==> src/rtl/project_period_counter_ctrl.sv <==
// project_period_counter_ctrl: register front-end for a period counter.
// Shadowed period/compare/phase registers with conditional transfer, run/start/stop FSM.
`default_nettype none

module project_period_counter_ctrl (
    input  logic        i_clk,
    input  logic        i_reset,
    input  logic        i_wr_en,
    input  logic [2:0]  i_wr_addr,
    input  logic [15:0] i_wr_data,
    input  logic [15:0] i_counter_value,
    output logic        o_en,
    output logic        o_phase_en,
    output logic [1:0]  o_mode,
    output logic [1:0]  o_sync_sel,
    output logic        o_sync_en,
    output logic        o_phase_direction,
    output logic [15:0] o_period,
    output logic [15:0] o_compare_b,
    output logic [15:0] o_phase,
    output logic        o_pending,
    output logic        o_running
);

    typedef enum logic [1:0] {
        ST_STOPPED = 2'd0,
        ST_START   = 2'd1,
        ST_RUN     = 2'd2
    } state_t;

    localparam logic [2:0] c_ADDR_CTRL   = 3'd0;
    localparam logic [2:0] c_ADDR_PERIOD = 3'd1;
    localparam logic [2:0] c_ADDR_CMPB   = 3'd2;
    localparam logic [2:0] c_ADDR_PHASE  = 3'd3;
    localparam logic [2:0] c_ADDR_COMMIT = 3'd4;

    state_t      r_state;
    state_t      w_state_nxt;

    logic [1:0]  r_mode;
    logic [1:0]  r_sync_sel;
    logic        r_sync_en;
    logic        r_phase_dir;
    logic [1:0]  r_load_mode;

    logic [15:0] r_sh_period;
    logic [15:0] r_sh_cmpb;
    logic [15:0] r_sh_phase;
    logic [15:0] r_period;
    logic [15:0] r_cmpb;
    logic [15:0] r_phase;
    logic        r_pending;

    logic        r_en;
    logic        r_phase_en;
    logic        r_running;
    logic        w_en_nxt;
    logic        w_phase_en_nxt;
    logic        w_running_nxt;

    logic        w_wr_ctrl;
    logic        w_commit;
    logic        w_at_zero;
    logic        w_at_period;
    logic        w_transfer;

    assign w_wr_ctrl   = i_wr_en && (i_wr_addr == c_ADDR_CTRL);
    assign w_commit    = i_wr_en && (i_wr_addr == c_ADDR_COMMIT) && i_wr_data[0];
    assign w_at_zero   = (i_counter_value == 16'd0);
    assign w_at_period = (i_counter_value == r_period);

    // Outside RUN a pending commit lands on the next edge; in RUN it waits for the alignment point.
    always_comb begin
        w_transfer = 1'b0;
        if (r_pending) begin
            if (r_state == ST_RUN) begin
                case (r_load_mode)
                    2'b00:   w_transfer = 1'b1;
                    2'b01:   w_transfer = w_at_zero;
                    2'b10:   w_transfer = w_at_period;
                    default: w_transfer = w_at_zero || w_at_period;
                endcase
            end else begin
                w_transfer = 1'b1;
            end
        end
    end

    always_comb begin
        w_state_nxt    = r_state;
        w_en_nxt       = 1'b0;
        w_phase_en_nxt = 1'b0;
        w_running_nxt  = 1'b0;
        case (r_state)
            ST_STOPPED: if (w_wr_ctrl && i_wr_data[0]) w_state_nxt = ST_START;
            ST_START:   w_state_nxt = (w_wr_ctrl && !i_wr_data[0]) ? ST_STOPPED : ST_RUN;
            ST_RUN:     if (w_wr_ctrl && !i_wr_data[0]) w_state_nxt = ST_STOPPED;
            default:    w_state_nxt = ST_STOPPED;
        endcase
        // Outputs are registered from the next state so they line up with r_state.
        w_en_nxt       = (w_state_nxt == ST_START) || (w_state_nxt == ST_RUN);
        w_phase_en_nxt = (w_state_nxt == ST_START);
        w_running_nxt  = (w_state_nxt == ST_RUN);
    end

    always_ff @(posedge i_clk or posedge i_reset) begin
        if (i_reset) begin
            r_state    <= ST_STOPPED;
            r_en       <= 1'b0;
            r_phase_en <= 1'b0;
            r_running  <= 1'b0;
        end else begin
            r_state    <= w_state_nxt;
            r_en       <= w_en_nxt;
            r_phase_en <= w_phase_en_nxt;
            r_running  <= w_running_nxt;
        end
    end

    always_ff @(posedge i_clk or posedge i_reset) begin
        if (i_reset) begin
            r_mode      <= 2'b00;
            r_sync_sel  <= 2'b00;
            r_sync_en   <= 1'b0;
            r_phase_dir <= 1'b0;
            r_load_mode <= 2'b00;
            r_sh_period <= 16'd0;
            r_sh_cmpb   <= 16'd0;
            r_sh_phase  <= 16'd0;
        end else if (i_wr_en) begin
            case (i_wr_addr)
                c_ADDR_CTRL: begin
                    r_mode      <= i_wr_data[2:1];
                    r_sync_sel  <= i_wr_data[4:3];
                    r_sync_en   <= i_wr_data[5];
                    r_phase_dir <= i_wr_data[6];
                    r_load_mode <= i_wr_data[8:7];
                end
                c_ADDR_PERIOD: r_sh_period <= i_wr_data;
                c_ADDR_CMPB:   r_sh_cmpb   <= i_wr_data;
                c_ADDR_PHASE:  r_sh_phase  <= i_wr_data;
                default: ;
            endcase
        end
    end

    // Actives take the pre-write shadow values; a commit in the transfer cycle re-arms pending.
    always_ff @(posedge i_clk or posedge i_reset) begin
        if (i_reset) begin
            r_period  <= 16'd0;
            r_cmpb    <= 16'd0;
            r_phase   <= 16'd0;
            r_pending <= 1'b0;
        end else begin
            if (w_transfer) begin
                r_period <= r_sh_period;
                r_cmpb   <= r_sh_cmpb;
                r_phase  <= r_sh_phase;
            end
            if (w_commit)
                r_pending <= 1'b1;
            else if (w_transfer)
                r_pending <= 1'b0;
        end
    end

    assign o_en              = r_en;
    assign o_phase_en        = r_phase_en;
    assign o_running         = r_running;
    assign o_mode            = r_mode;
    assign o_sync_sel        = r_sync_sel;
    assign o_sync_en         = r_sync_en;
    assign o_phase_direction = r_phase_dir;
    assign o_period          = r_period;
    assign o_compare_b       = r_cmpb;
    assign o_phase           = r_phase;
    assign o_pending         = r_pending;

endmodule

`default_nettype wire

==> config.mk <==
export PLATFORM = asap7
export DESIGN_NAME = project_period_counter_ctrl
export DESIGN_NICKNAME = d
export VERILOG_FILES = /design/src/rtl/project_period_counter_ctrl.sv
export SDC_FILE = /design/constraint.sdc
export NUM_CORES = 1
export LEC_CHECK = 0
export CAP_MARGIN = 20
export CORE_ASPECT_RATIO = 2
export CORE_UTILIZATION = 30
export CORNER = WC
export CTS_BUF_LIST = BUFx4_ASAP7_75t_R BUFx8_ASAP7_75t_R BUFx16f_ASAP7_75t_R
export CTS_CLUSTER_SIZE = 10
export DETAILED_ROUTE_END_ITERATION = 10
export DONT_BUFFER_PORTS = 1
export PLACE_DENSITY_LB_ADDON = 0.2
export SLEW_MARGIN = 10
export SYNTH_ARGS = -nofsm -noshare
export SYNTH_HDL_FRONTEND = slang
export SYNTH_SLANG_ARGS = --single-unit
export TNS_END_PERCENT = 1
==> constraint.sdc <==
# times in ps, capacitances in fF
create_clock -name i_clk -period 570 [get_ports i_clk]
set_input_delay 57 -clock i_clk [delete_from_list [all_inputs] [get_ports i_clk]]
set_output_delay 57 -clock i_clk [all_outputs]
set_load 5 [all_outputs]
# [After elaboration in Yosys (flattened, before gate mapping)]
# Cells that the tools add are included.
# W data, S select, Z words.
[word_totals] input_bits=38 out_inout_bits=58 wordCells=53 reg_bits=110
[classes] eq_ne=11 n_reduce_logical=17 muxes=9
[ops] cell="$eq A16 B16 Y1" n=1
[ops] cell="$logic_not A16 Y1" n=1
[ops] cell="$reduce_and A2 Y1" n=4
[ops] cell="$eq A2 B1 Y1 const B" n=3
[ops] cell="$eq A2 B2 Y1 const B" n=3
[ops] cell="$eq A3 B2 Y1 const B" n=2
[ops] cell="$mux W2" n=3
[ops] cell="$pmux W2 S3" n=1
[ops] cell="$logic_and A1 B1 Y1" n=5
[ops] cell="$logic_not A2 Y1" n=2
[ops] cell="$mux W1" n=4
[ops] cell="$eq A3 B1 Y1 const B" n=1
[ops] cell="$eq A3 B3 Y1 const B" n=1
[ops] cell="$logic_not A3 Y1" n=1
[ops] cell="$pmux W1 S3" n=1
[ops] cell="$logic_or A1 B1 Y1" n=2
[ops] cell="$reduce_bool A2 Y1" n=1
[ops] cell="$logic_not A1 Y1" n=1

# [Depth between registers and ports, before layout]
# Gate-level depths: netlist of run 1.
[depth] word_depth=7 depth_mapped=7 mapped_depth_nobuf=5

# [Worst setup path after synthesis of run 1]
# Ideal clock, no wire load.
[synth_path] kind="register -> register" from="register r_period[13] (netlist: o_period[13])" to="register r_cmpb[15] (netlist: o_compare_b[15])" t_arrival_ps=415.7 setup_time_ps=34.0 path_slack_ps=120.3 path_buffers=2 required_time_ps=536.0 path_stages_with_launch=8 period_less_slack_ps=449.7 path_cell_list="DFFASRHQNx1 > INVx2 > OA222x2 > AND4x1 > BUFx2 > BUFx2 > AO221x1 > OA21x2"
[synth_via] elab_chain_cells=5
[synth_lines] item="from (decl)" line_no="49" source="logic [15:0] r_period;"
[synth_lines] item="from (signal assigned)" line_no="156" source="r_period <= r_sh_period;"
[synth_lines] item="$eq A16 B16 Y1 (*)" line_no="70" source="assign w_at_period = (i_counter_value == r_period);"
[synth_lines] item="$logic_or A1 B1 Y1" line_no="81" source="default: w_transfer = w_at_zero || w_at_period;"
[synth_lines] item="$pmux W1 S3 (*)" line_no="77" source="case (r_load_mode)"
[synth_lines] item="$mux W1 (*)" line_no="76" source="if (r_state == ST_RUN) begin"
[synth_lines] item="$mux W1 (*)" line_no="75" source="if (r_pending) begin"
[synth_lines] item="to (signal assigned)" line_no="157" source="r_cmpb <= r_sh_cmpb;"
[synth_lines] item="to (decl)" line_no="50" source="logic [15:0] r_cmpb;"
# Mark *: on every way between the ends. The rest lies on a longest branch, timed or not.
# A chain may end at the register's enable or synchronous reset.

==> flow_metrics.env, run 1 <==
export IMPL_status="complete, no violations"
export IMPL_fill_cells=1258
export IMPL_clock_latency_ps=81
export IMPL_port_buffers=0
export IMPL_yosys_area_top_type="DFFASRHQNx1"
export IMPL_overflow=0
export IMPL_area_growth_pct=15.2
export IMPL_finalSetupTns_ps=0
export IMPL_slew_headroom=0.234
export IMPL_cp_start_kind="flip-flop"
export IMPL_max_vdd_ir_drop_v=0.00356
export IMPL_clk_pin_slew_worst_paths_ps=30
export IMPL_rsz0062_at_grt="false"
export IMPL_crit_type="flip-flop to flip-flop"
export IMPL_die_area_um2=329
export IMPL_drc=0
export IMPL_final_max_slew_viol_count=0
export IMPL_whs_path_depth=2
export IMPL_drt_initial_drc_count=160
export IMPL_drv_cap=0
export IMPL_stdcell_area_um2=88.9
export IMPL_via_per_inst=6.36
export IMPL_r2r_setup_slack_ps=77
export IMPL_place_inst=763
export IMPL_cts_sinks=108
export IMPL_avgSynthCellArea_um2=0.151
export IMPL_powerDensity_mw_per_mm2=7720
export IMPL_cts_setup_buffers=0
export IMPL_finalCriticalPeriod_ps=493
export IMPL_core_area_um2=253
export IMPL_clk_path_buf_depth=2
export IMPL_ys_warnings_count=1
export IMPL_fp_dieW_um=13.3
export IMPL_ys_ff_latch=108
export IMPL_gp_congestion=0.530
export IMPL_hold_worst_slack_ps=5.99
export IMPL_timing_fmax_mhz=2030
export IMPL_grt_max_degree=47
export IMPL_hpwl_mm=1.36
export IMPL_synth_top_area_frac=0.531
export IMPL_critical_path_max_fanout=34
export IMPL_fin_crit_sh=0.866
export IMPL_dieHeight_um=24.7
export IMPL_cp_startpoint="o_running"
export IMPL_worstPathArrival_ps=546
export IMPL_cts_root_buffer="BUFx8"
export IMPL_multi_input_area_um2=28.2
export IMPL_synth_cell_types=30
export IMPL_setup_viol=0
export IMPL_dr_total_vias=5082
export IMPL_worst_hold_startpoint="i_wr_en"
export IMPL_fin_skew_ps=5.61
export IMPL_crit_required_ps=622
export IMPL_ys_seq_area_frac=0.531
export IMPL_stdcell_count=799
export IMPL_holdPathEnd="o_pending"
export IMPL_wl_mm=1.91
export IMPL_initial_core_util=0.305
export IMPL_grt_usage=0.0719
export IMPL_reg2reg_from="o_running"
export IMPL_num_rows=83
export IMPL_worstMarginPinSlew_ps=245
export IMPL_cts_tree="done"
export IMPL_critPathCaptureType="flip-flop"
export IMPL_leakage_nw=691
export IMPL_ant_nets=0
export IMPL_seq_area_um2=40.9
export IMPL_layout_drive_gt1_share=0.275
export IMPL_rr_worst_depth=6
export IMPL_grt_pass1_vias=4800
export IMPL_holdCritPathClass="input pin to flip-flop"
export IMPL_r2r_end="o_phase[7]"
export IMPL_cts_made_buffers=9
export IMPL_grt_first_pass_wirelength_mm=2.89
export IMPL_placed_cell_area_um2=84.9
export IMPL_total_power_uw=687
export IMPL_first_pass_iters=4
export IMPL_syn_cell_area_um2=77.2
export IMPL_finalHoldViolCount=0
export IMPL_nNetsFinal=666
export IMPL_cts_htree_levels=3
export IMPL_antenna_cells=0
export IMPL_syn_inst=512
export IMPL_io_pins=96
export IMPL_synth_top_cells_by_area="DFFASRHQNx1, OA21x2, AO221x1, NAND2x1, INVx1"
export IMPL_cts_resized=0
export IMPL_wl_per_cell_um=2.39
==> critical path, cell delays in order (launching register included) <==
cell,delay (ps)
DFFASRHQNx1,100
INVx1,53
OA211x2,80
OAI21x1,21
BUFx2,97
AO221x1,70
OA21x2,34
==> synth_stat cells <==
cell type    number
AND3x1            3
AND4x1            4
AND5x1            1
AND5x2            1
AO21x1            1
AO221x1          48
AOI211x1          1
AOI221x1          1
AOI22x1           1
BUFx2            29
BUFx3             2
BUFx4f            1
BUFx6f            4
DFFASRHQNx1     108
INVx1           112
INVx2             1
NAND2x1          59
NOR2x1            1
OA211x2           1
OA21x2          105
OA222x2           1
OAI21x1           1
OR2x2             4
OR3x1             5
OR4x1             3
OR5x1             1
TIEHIx1           1
XNOR2x2           1
XOR2x1            3
XOR2x2            8
==> report_power, final <==
part           total [mW]  switching (mW)  internal, mW
Clock               0.115          0.0629        0.0516
Combinational       0.286           0.169         0.117
Sequential          0.286          0.0316         0.254
Total               0.687           0.263         0.423
==> kinds of logic (layout without fill, tap and decap cells) <==
kind of cell | Yosys count | after routing | synth area share
flops | 108 | 108 | 0.531
simple gates | 82 | 82 | 0.0977
compound gates | 160 | 160 | 0.243
other cells | 1 | 108 | 0.000567
buf+inv | 149 | 163 | 0.103
xor+xnor | 12 | 12 | 0.0255
==> layout by cell type, fill, tap and decap left out, drive strengths merged, types with 2 or more instances in the layout <==
| master | synthesis | layout |
|---|---|---|
| OR3 | 5 | 5 |
| AO221 | 48 | 48 |
| AND3 | 3 | 3 |
| AND4 | 4 | 4 |
| NAND2 | 59 | 59 |
| AND5 | 2 | 2 |
| OR2 | 4 | 4 |
| INV | 113 | 118 |
| OA21 | 105 | 105 |
| BUF | 36 | 44 |
| XOR2 | 11 | 11 |
| TIEHI | 1 | 108 |
| OR4 | 3 | 3 |
| DFFASRHQN | 108 | 108 |
==> layout make-up <==
class                           count  share of cell area
Clock buffer                       10              0.0197
Inverter                          113              0.0564
Timing Repair Buffer               34              0.0294
Multi-Input combinational cell    254               0.318
Tap cell                          166              0.0545
Clock inverter                      6             0.00869
Tie cell                          108              0.0531
Sequential cell                   108               0.461
==> through the flow <==
stage,worst slack (ps),utilization
4_1_cts,75.8,0.351
6_report,76.5,0.351
2_1_floorplan,4.51,-
3_5_place_dp,79.1,0.336
3_3_place_gp,85.1,0.336
5_1_grt,56.3,0.351
==> registers in the layout, summed over array words and instances (netlist names), 2 cells and up <==
signal       cells
o_compare_b     16
o_period        16
o_phase         16
r_sh_cmpb       16
r_sh_period     16
r_sh_phase      16
o_mode           2
o_sync_sel       2
r_load_mode      2
==> per-layer routing <==
metal | GRT usage | part of all wire | vias up | routed length [um]
M7 | 0 | 0 | - | 0
M6 | 0 | 0 | 0 | 0
M5 | 0.0253 | 0.040 | 0 | 76
M4 | 0.0304 | 0.10 | 57 | 193
M3 | 0.151 | 0.52 | 301 | 985
M2 | 0.145 | 0.34 | 2920 | 654
M1 | - | - | 1804 | -
==> what timing repair did <==
| action | CTS | global route |
|---|---|---|
| endpoints found under the hold margin | 103 | 0 |
| endpoints found under the setup margin | 0 | 0 |
| hold buffers | 20 | 0 |
==> worst max path at each step <==
stage / endpoint / slack (ps) / depth (start not counted)
finish: o_phase[7] / 77 / 6
global route: o_phase[7] / 56 / 6
CTS: o_phase[7] / 76 / 6
detailed placement: o_phase[8] / 79 / 6
global placement: o_phase[8] / 85 / 6
floorplan: o_compare_b[0] / 5 / 1
Power figures use the tool's default switching activity.
==> run 2, diff against run 1 <==
--- a/config.mk
+++ b/config.mk
@@ -5,6 +5,7 @@
 export SDC_FILE = /design/constraint.sdc
 export NUM_CORES = 1
 export LEC_CHECK = 0
+export ABC_AREA = 1
 export CAP_MARGIN = 20
 export CORE_ASPECT_RATIO = 2
 export CORE_UTILIZATION = 30
@@ -14,7 +15,6 @@
 export DETAILED_ROUTE_END_ITERATION = 10
 export DONT_BUFFER_PORTS = 1
 export PLACE_DENSITY_LB_ADDON = 0.2
-export SLEW_MARGIN = 10
 export SYNTH_ARGS = -nofsm -noshare
 export SYNTH_HDL_FRONTEND = slang
 export SYNTH_SLANG_ARGS = --single-unit
==> run 2 against run 1 <==
  * Global-route usage fell by 0.95 points
  * Die area increased by 4.9%
  * Final cell count is 9.9% higher
  * Largest cell class unchanged
  * Total power up 1.4%
  * Wire length decreased by 10%
  * Worst hold slack improved by 2.8 ps
  * Non-clock buffer count decreased by 5
  * Clock skew is 0.87 ps lower
==> flow_metrics.env, run 2 <==
export IMPL_core_area_um2=270
export IMPL_cts_tree="done"
export IMPL_slew_headroom=0.189
export IMPL_antenna_cells=0
export IMPL_grt_max_degree=61
export IMPL_finalCriticalPeriod_ps=480
export IMPL_powerDensity_mw_per_mm2=7470
export IMPL_cts_setup_buffers=0
export IMPL_drv_cap=0
export IMPL_holdCritPathClass="input pin to flip-flop"
export IMPL_layout_common_cells="INVx1, NAND2x1, DFFASRHQNx1, TIEHIx1, NOR2x1"
export IMPL_endpoint="o_compare_b[0]"
export IMPL_multi_input_area_um2=32.6
export IMPL_r2r_setup_slack_ps=90
export IMPL_final_max_slew_viol_count=0
export IMPL_seq_area_um2=40.9
export IMPL_rr_worst_depth=10
export IMPL_cts_sinks=108
export IMPL_cp_start_kind="flip-flop"
export IMPL_yosysMostFrequentCell="INVx1"
export IMPL_fill_cells=1403
export IMPL_finalHoldViolCount=0
export IMPL_use_m3=0.122
export IMPL_leakage_nw=697
export IMPL_timing_fmax_mhz=2080
export IMPL_wl_mm=1.72
export IMPL_via_per_inst=5.64
export IMPL_crit_type="flip-flop to flip-flop"
export IMPL_dieHeight_um=25.3
export IMPL_r2r_end="o_compare_b[0]"
export IMPL_synth_top_cells_by_area="DFFASRHQNx1, NAND2x1, OAI21x1, INVx1, NOR2x1"
export IMPL_ys_ff_latch=108
export IMPL_fp_dieW_um=13.7
export IMPL_grt_first_pass_wirelength_mm=2.62
export IMPL_max_vdd_ir_drop_v=0.00150
export IMPL_cts_htree_levels=3
export IMPL_ys_warnings_count=1
export IMPL_synth_top_area_frac=0.503
export IMPL_avgSynthCellArea_um2=0.140
export IMPL_drc=0
export IMPL_die_area_um2=345
export IMPL_worstMarginPinSlew_ps=259
export IMPL_worstPathArrival_ps=529
export IMPL_fin_skew_ps=4.75
export IMPL_setup_viol=0
export IMPL_syn_cell_area_um2=81.4
export IMPL_nNetsFinal=739
export IMPL_first_pass_iters=3
export IMPL_fin_util=0.345
export IMPL_status="complete, no violations"
export IMPL_reg2reg_from="o_period[6]"
export IMPL_stdcell_area_um2=93.1
export IMPL_io_pins=96
export IMPL_drt_initial_drc_count=133
export IMPL_area_growth_pct=14.4
export IMPL_layout_commonest_cell="INVx1"
export IMPL_critical_path_max_fanout=26
export IMPL_critPathCaptureType="flip-flop"
export IMPL_ant_nets=0
export IMPL_overflow=0
export IMPL_clock_latency_ps=80
export IMPL_clk_path_buf_depth=2
export IMPL_grt_pass1_vias=4430
export IMPL_top_usage_layer="M2"
export IMPL_yosys_area_top_type="DFFASRHQNx1"
export IMPL_hpwl_mm=1.25
export IMPL_cts_made_buffers=9
export IMPL_cp_startpoint="o_period[6]"
export IMPL_ys_seq_area_frac=0.503
export IMPL_num_rows=86
export IMPL_port_buffers=0
export IMPL_syn_inst=581
export IMPL_crit_required_ps=619
export IMPL_layout_drive_gt1_share=0.132
export IMPL_fin_crit_sh=0.842
export IMPL_grt_usage=0.0625
export IMPL_gp_congestion=0.562
export IMPL_dr_total_vias=4952
export IMPL_wl_per_cell_um=1.95
export IMPL_finalSetupTns_ps=0
export IMPL_async_flop_share=1.00
export IMPL_synthTopCellsByCount="INVx1, NAND2x1, DFFASRHQNx1"
export IMPL_total_power_uw=696
export IMPL_hold_worst_slack_ps=8.83
export IMPL_synth_ff_type="DFFASRHQNx1"
export IMPL_rsz0062_at_grt="false"
export IMPL_use_m4=0.0289
export IMPL_initial_core_util=0.302
export IMPL_clk_pin_slew_worst_paths_ps=28
export IMPL_placed_cell_area_um2=89.6
export IMPL_cts_root_buffer="BUFx8"
export IMPL_grtUsagem2=0.139
export IMPL_synth_cell_types=28
run 2: area by class of cell:
type,count,share of cell area
multi-input combinational,326,0.350
timing repair buffer,29,0.0246
clock inverter,4,0.00313
tap,172,0.0539
tie,108,0.0507
sequential,108,0.440
clock buffer,12,0.0210
inverter,119,0.0570
run 2: worst max-delay path: stages (launching register included):
cell	delay [ps]
DFFASRHQNx1	106
INVx3	38
AOI21x1	26
NAND3x1	36
INVx1	21
NAND2x1	23
NOR2x1	18
AOI21x1	23
BUFx3	86
OAI21x1	41
NAND2x2	26
run 2: what timing repair did:
item / 4_1_cts / 5_1_grt
endpoints found under the hold margin: 59 / 0
endpoints found under the setup margin: 0 / 0
hold buffers: 18 / 0
resized for setup: 0 / 0
run 2: routing by layer:
metal  vias up  wire (um)
M3         247        836
M5           4         34
M7           -          0
M6           0          0
M4          37        187
M1        1863          -
M2        2801        657
run 2: cell families (layout without fill, tap and decap cells):
| group | after synthesis | after routing | synth area share |
|---|---|---|---|
| AOI/OAI and AO/OA | 114 | 114 | 0.146 |
| xor gates and xnor gates | 17 | 17 | 0.0335 |
| DFF | 108 | 108 | 0.503 |
| buffers and inverters | 146 | 164 | 0.0963 |
| and+or+nand+nor | 195 | 195 | 0.221 |
| other | 1 | 108 | 0.000537 |
run 2: worst min-delay path by stage:
stage / from / end / cells after the start
final: i_wr_data[0] / o_pending / 2
after global routing: i_wr_data[0] / o_pending / 2
after CTS: i_wr_data[0] / o_pending / 2
after detailed placement: i_wr_data[15] / r_sh_cmpb[15] / 1
after global placement: i_wr_data[15] / r_sh_period[15] / 1
after floorplan: i_wr_data[0] / r_sh_cmpb[0] / 1
run 2: where the power goes:
part | internal [mW] | switching (mW) | total (mW)
Clock | 0.0537 | 0.0578 | 0.112
Combinational | 0.0976 | 0.209 | 0.307
Sequential | 0.244 | 0.0338 | 0.278
Total | 0.395 | 0.300 | 0.696
run 2: stage by stage:
| step | instances | worst slack, ps |
|---|---|---|
| after global routing | 878 | 72.3 |
| after detailed placement | 844 | 90.1 |
| after floorplan | 688 | 4.51 |
| after global placement | 844 | 85.6 |
| after CTS | 878 | 85.4 |
| final | 878 | 89.9 |
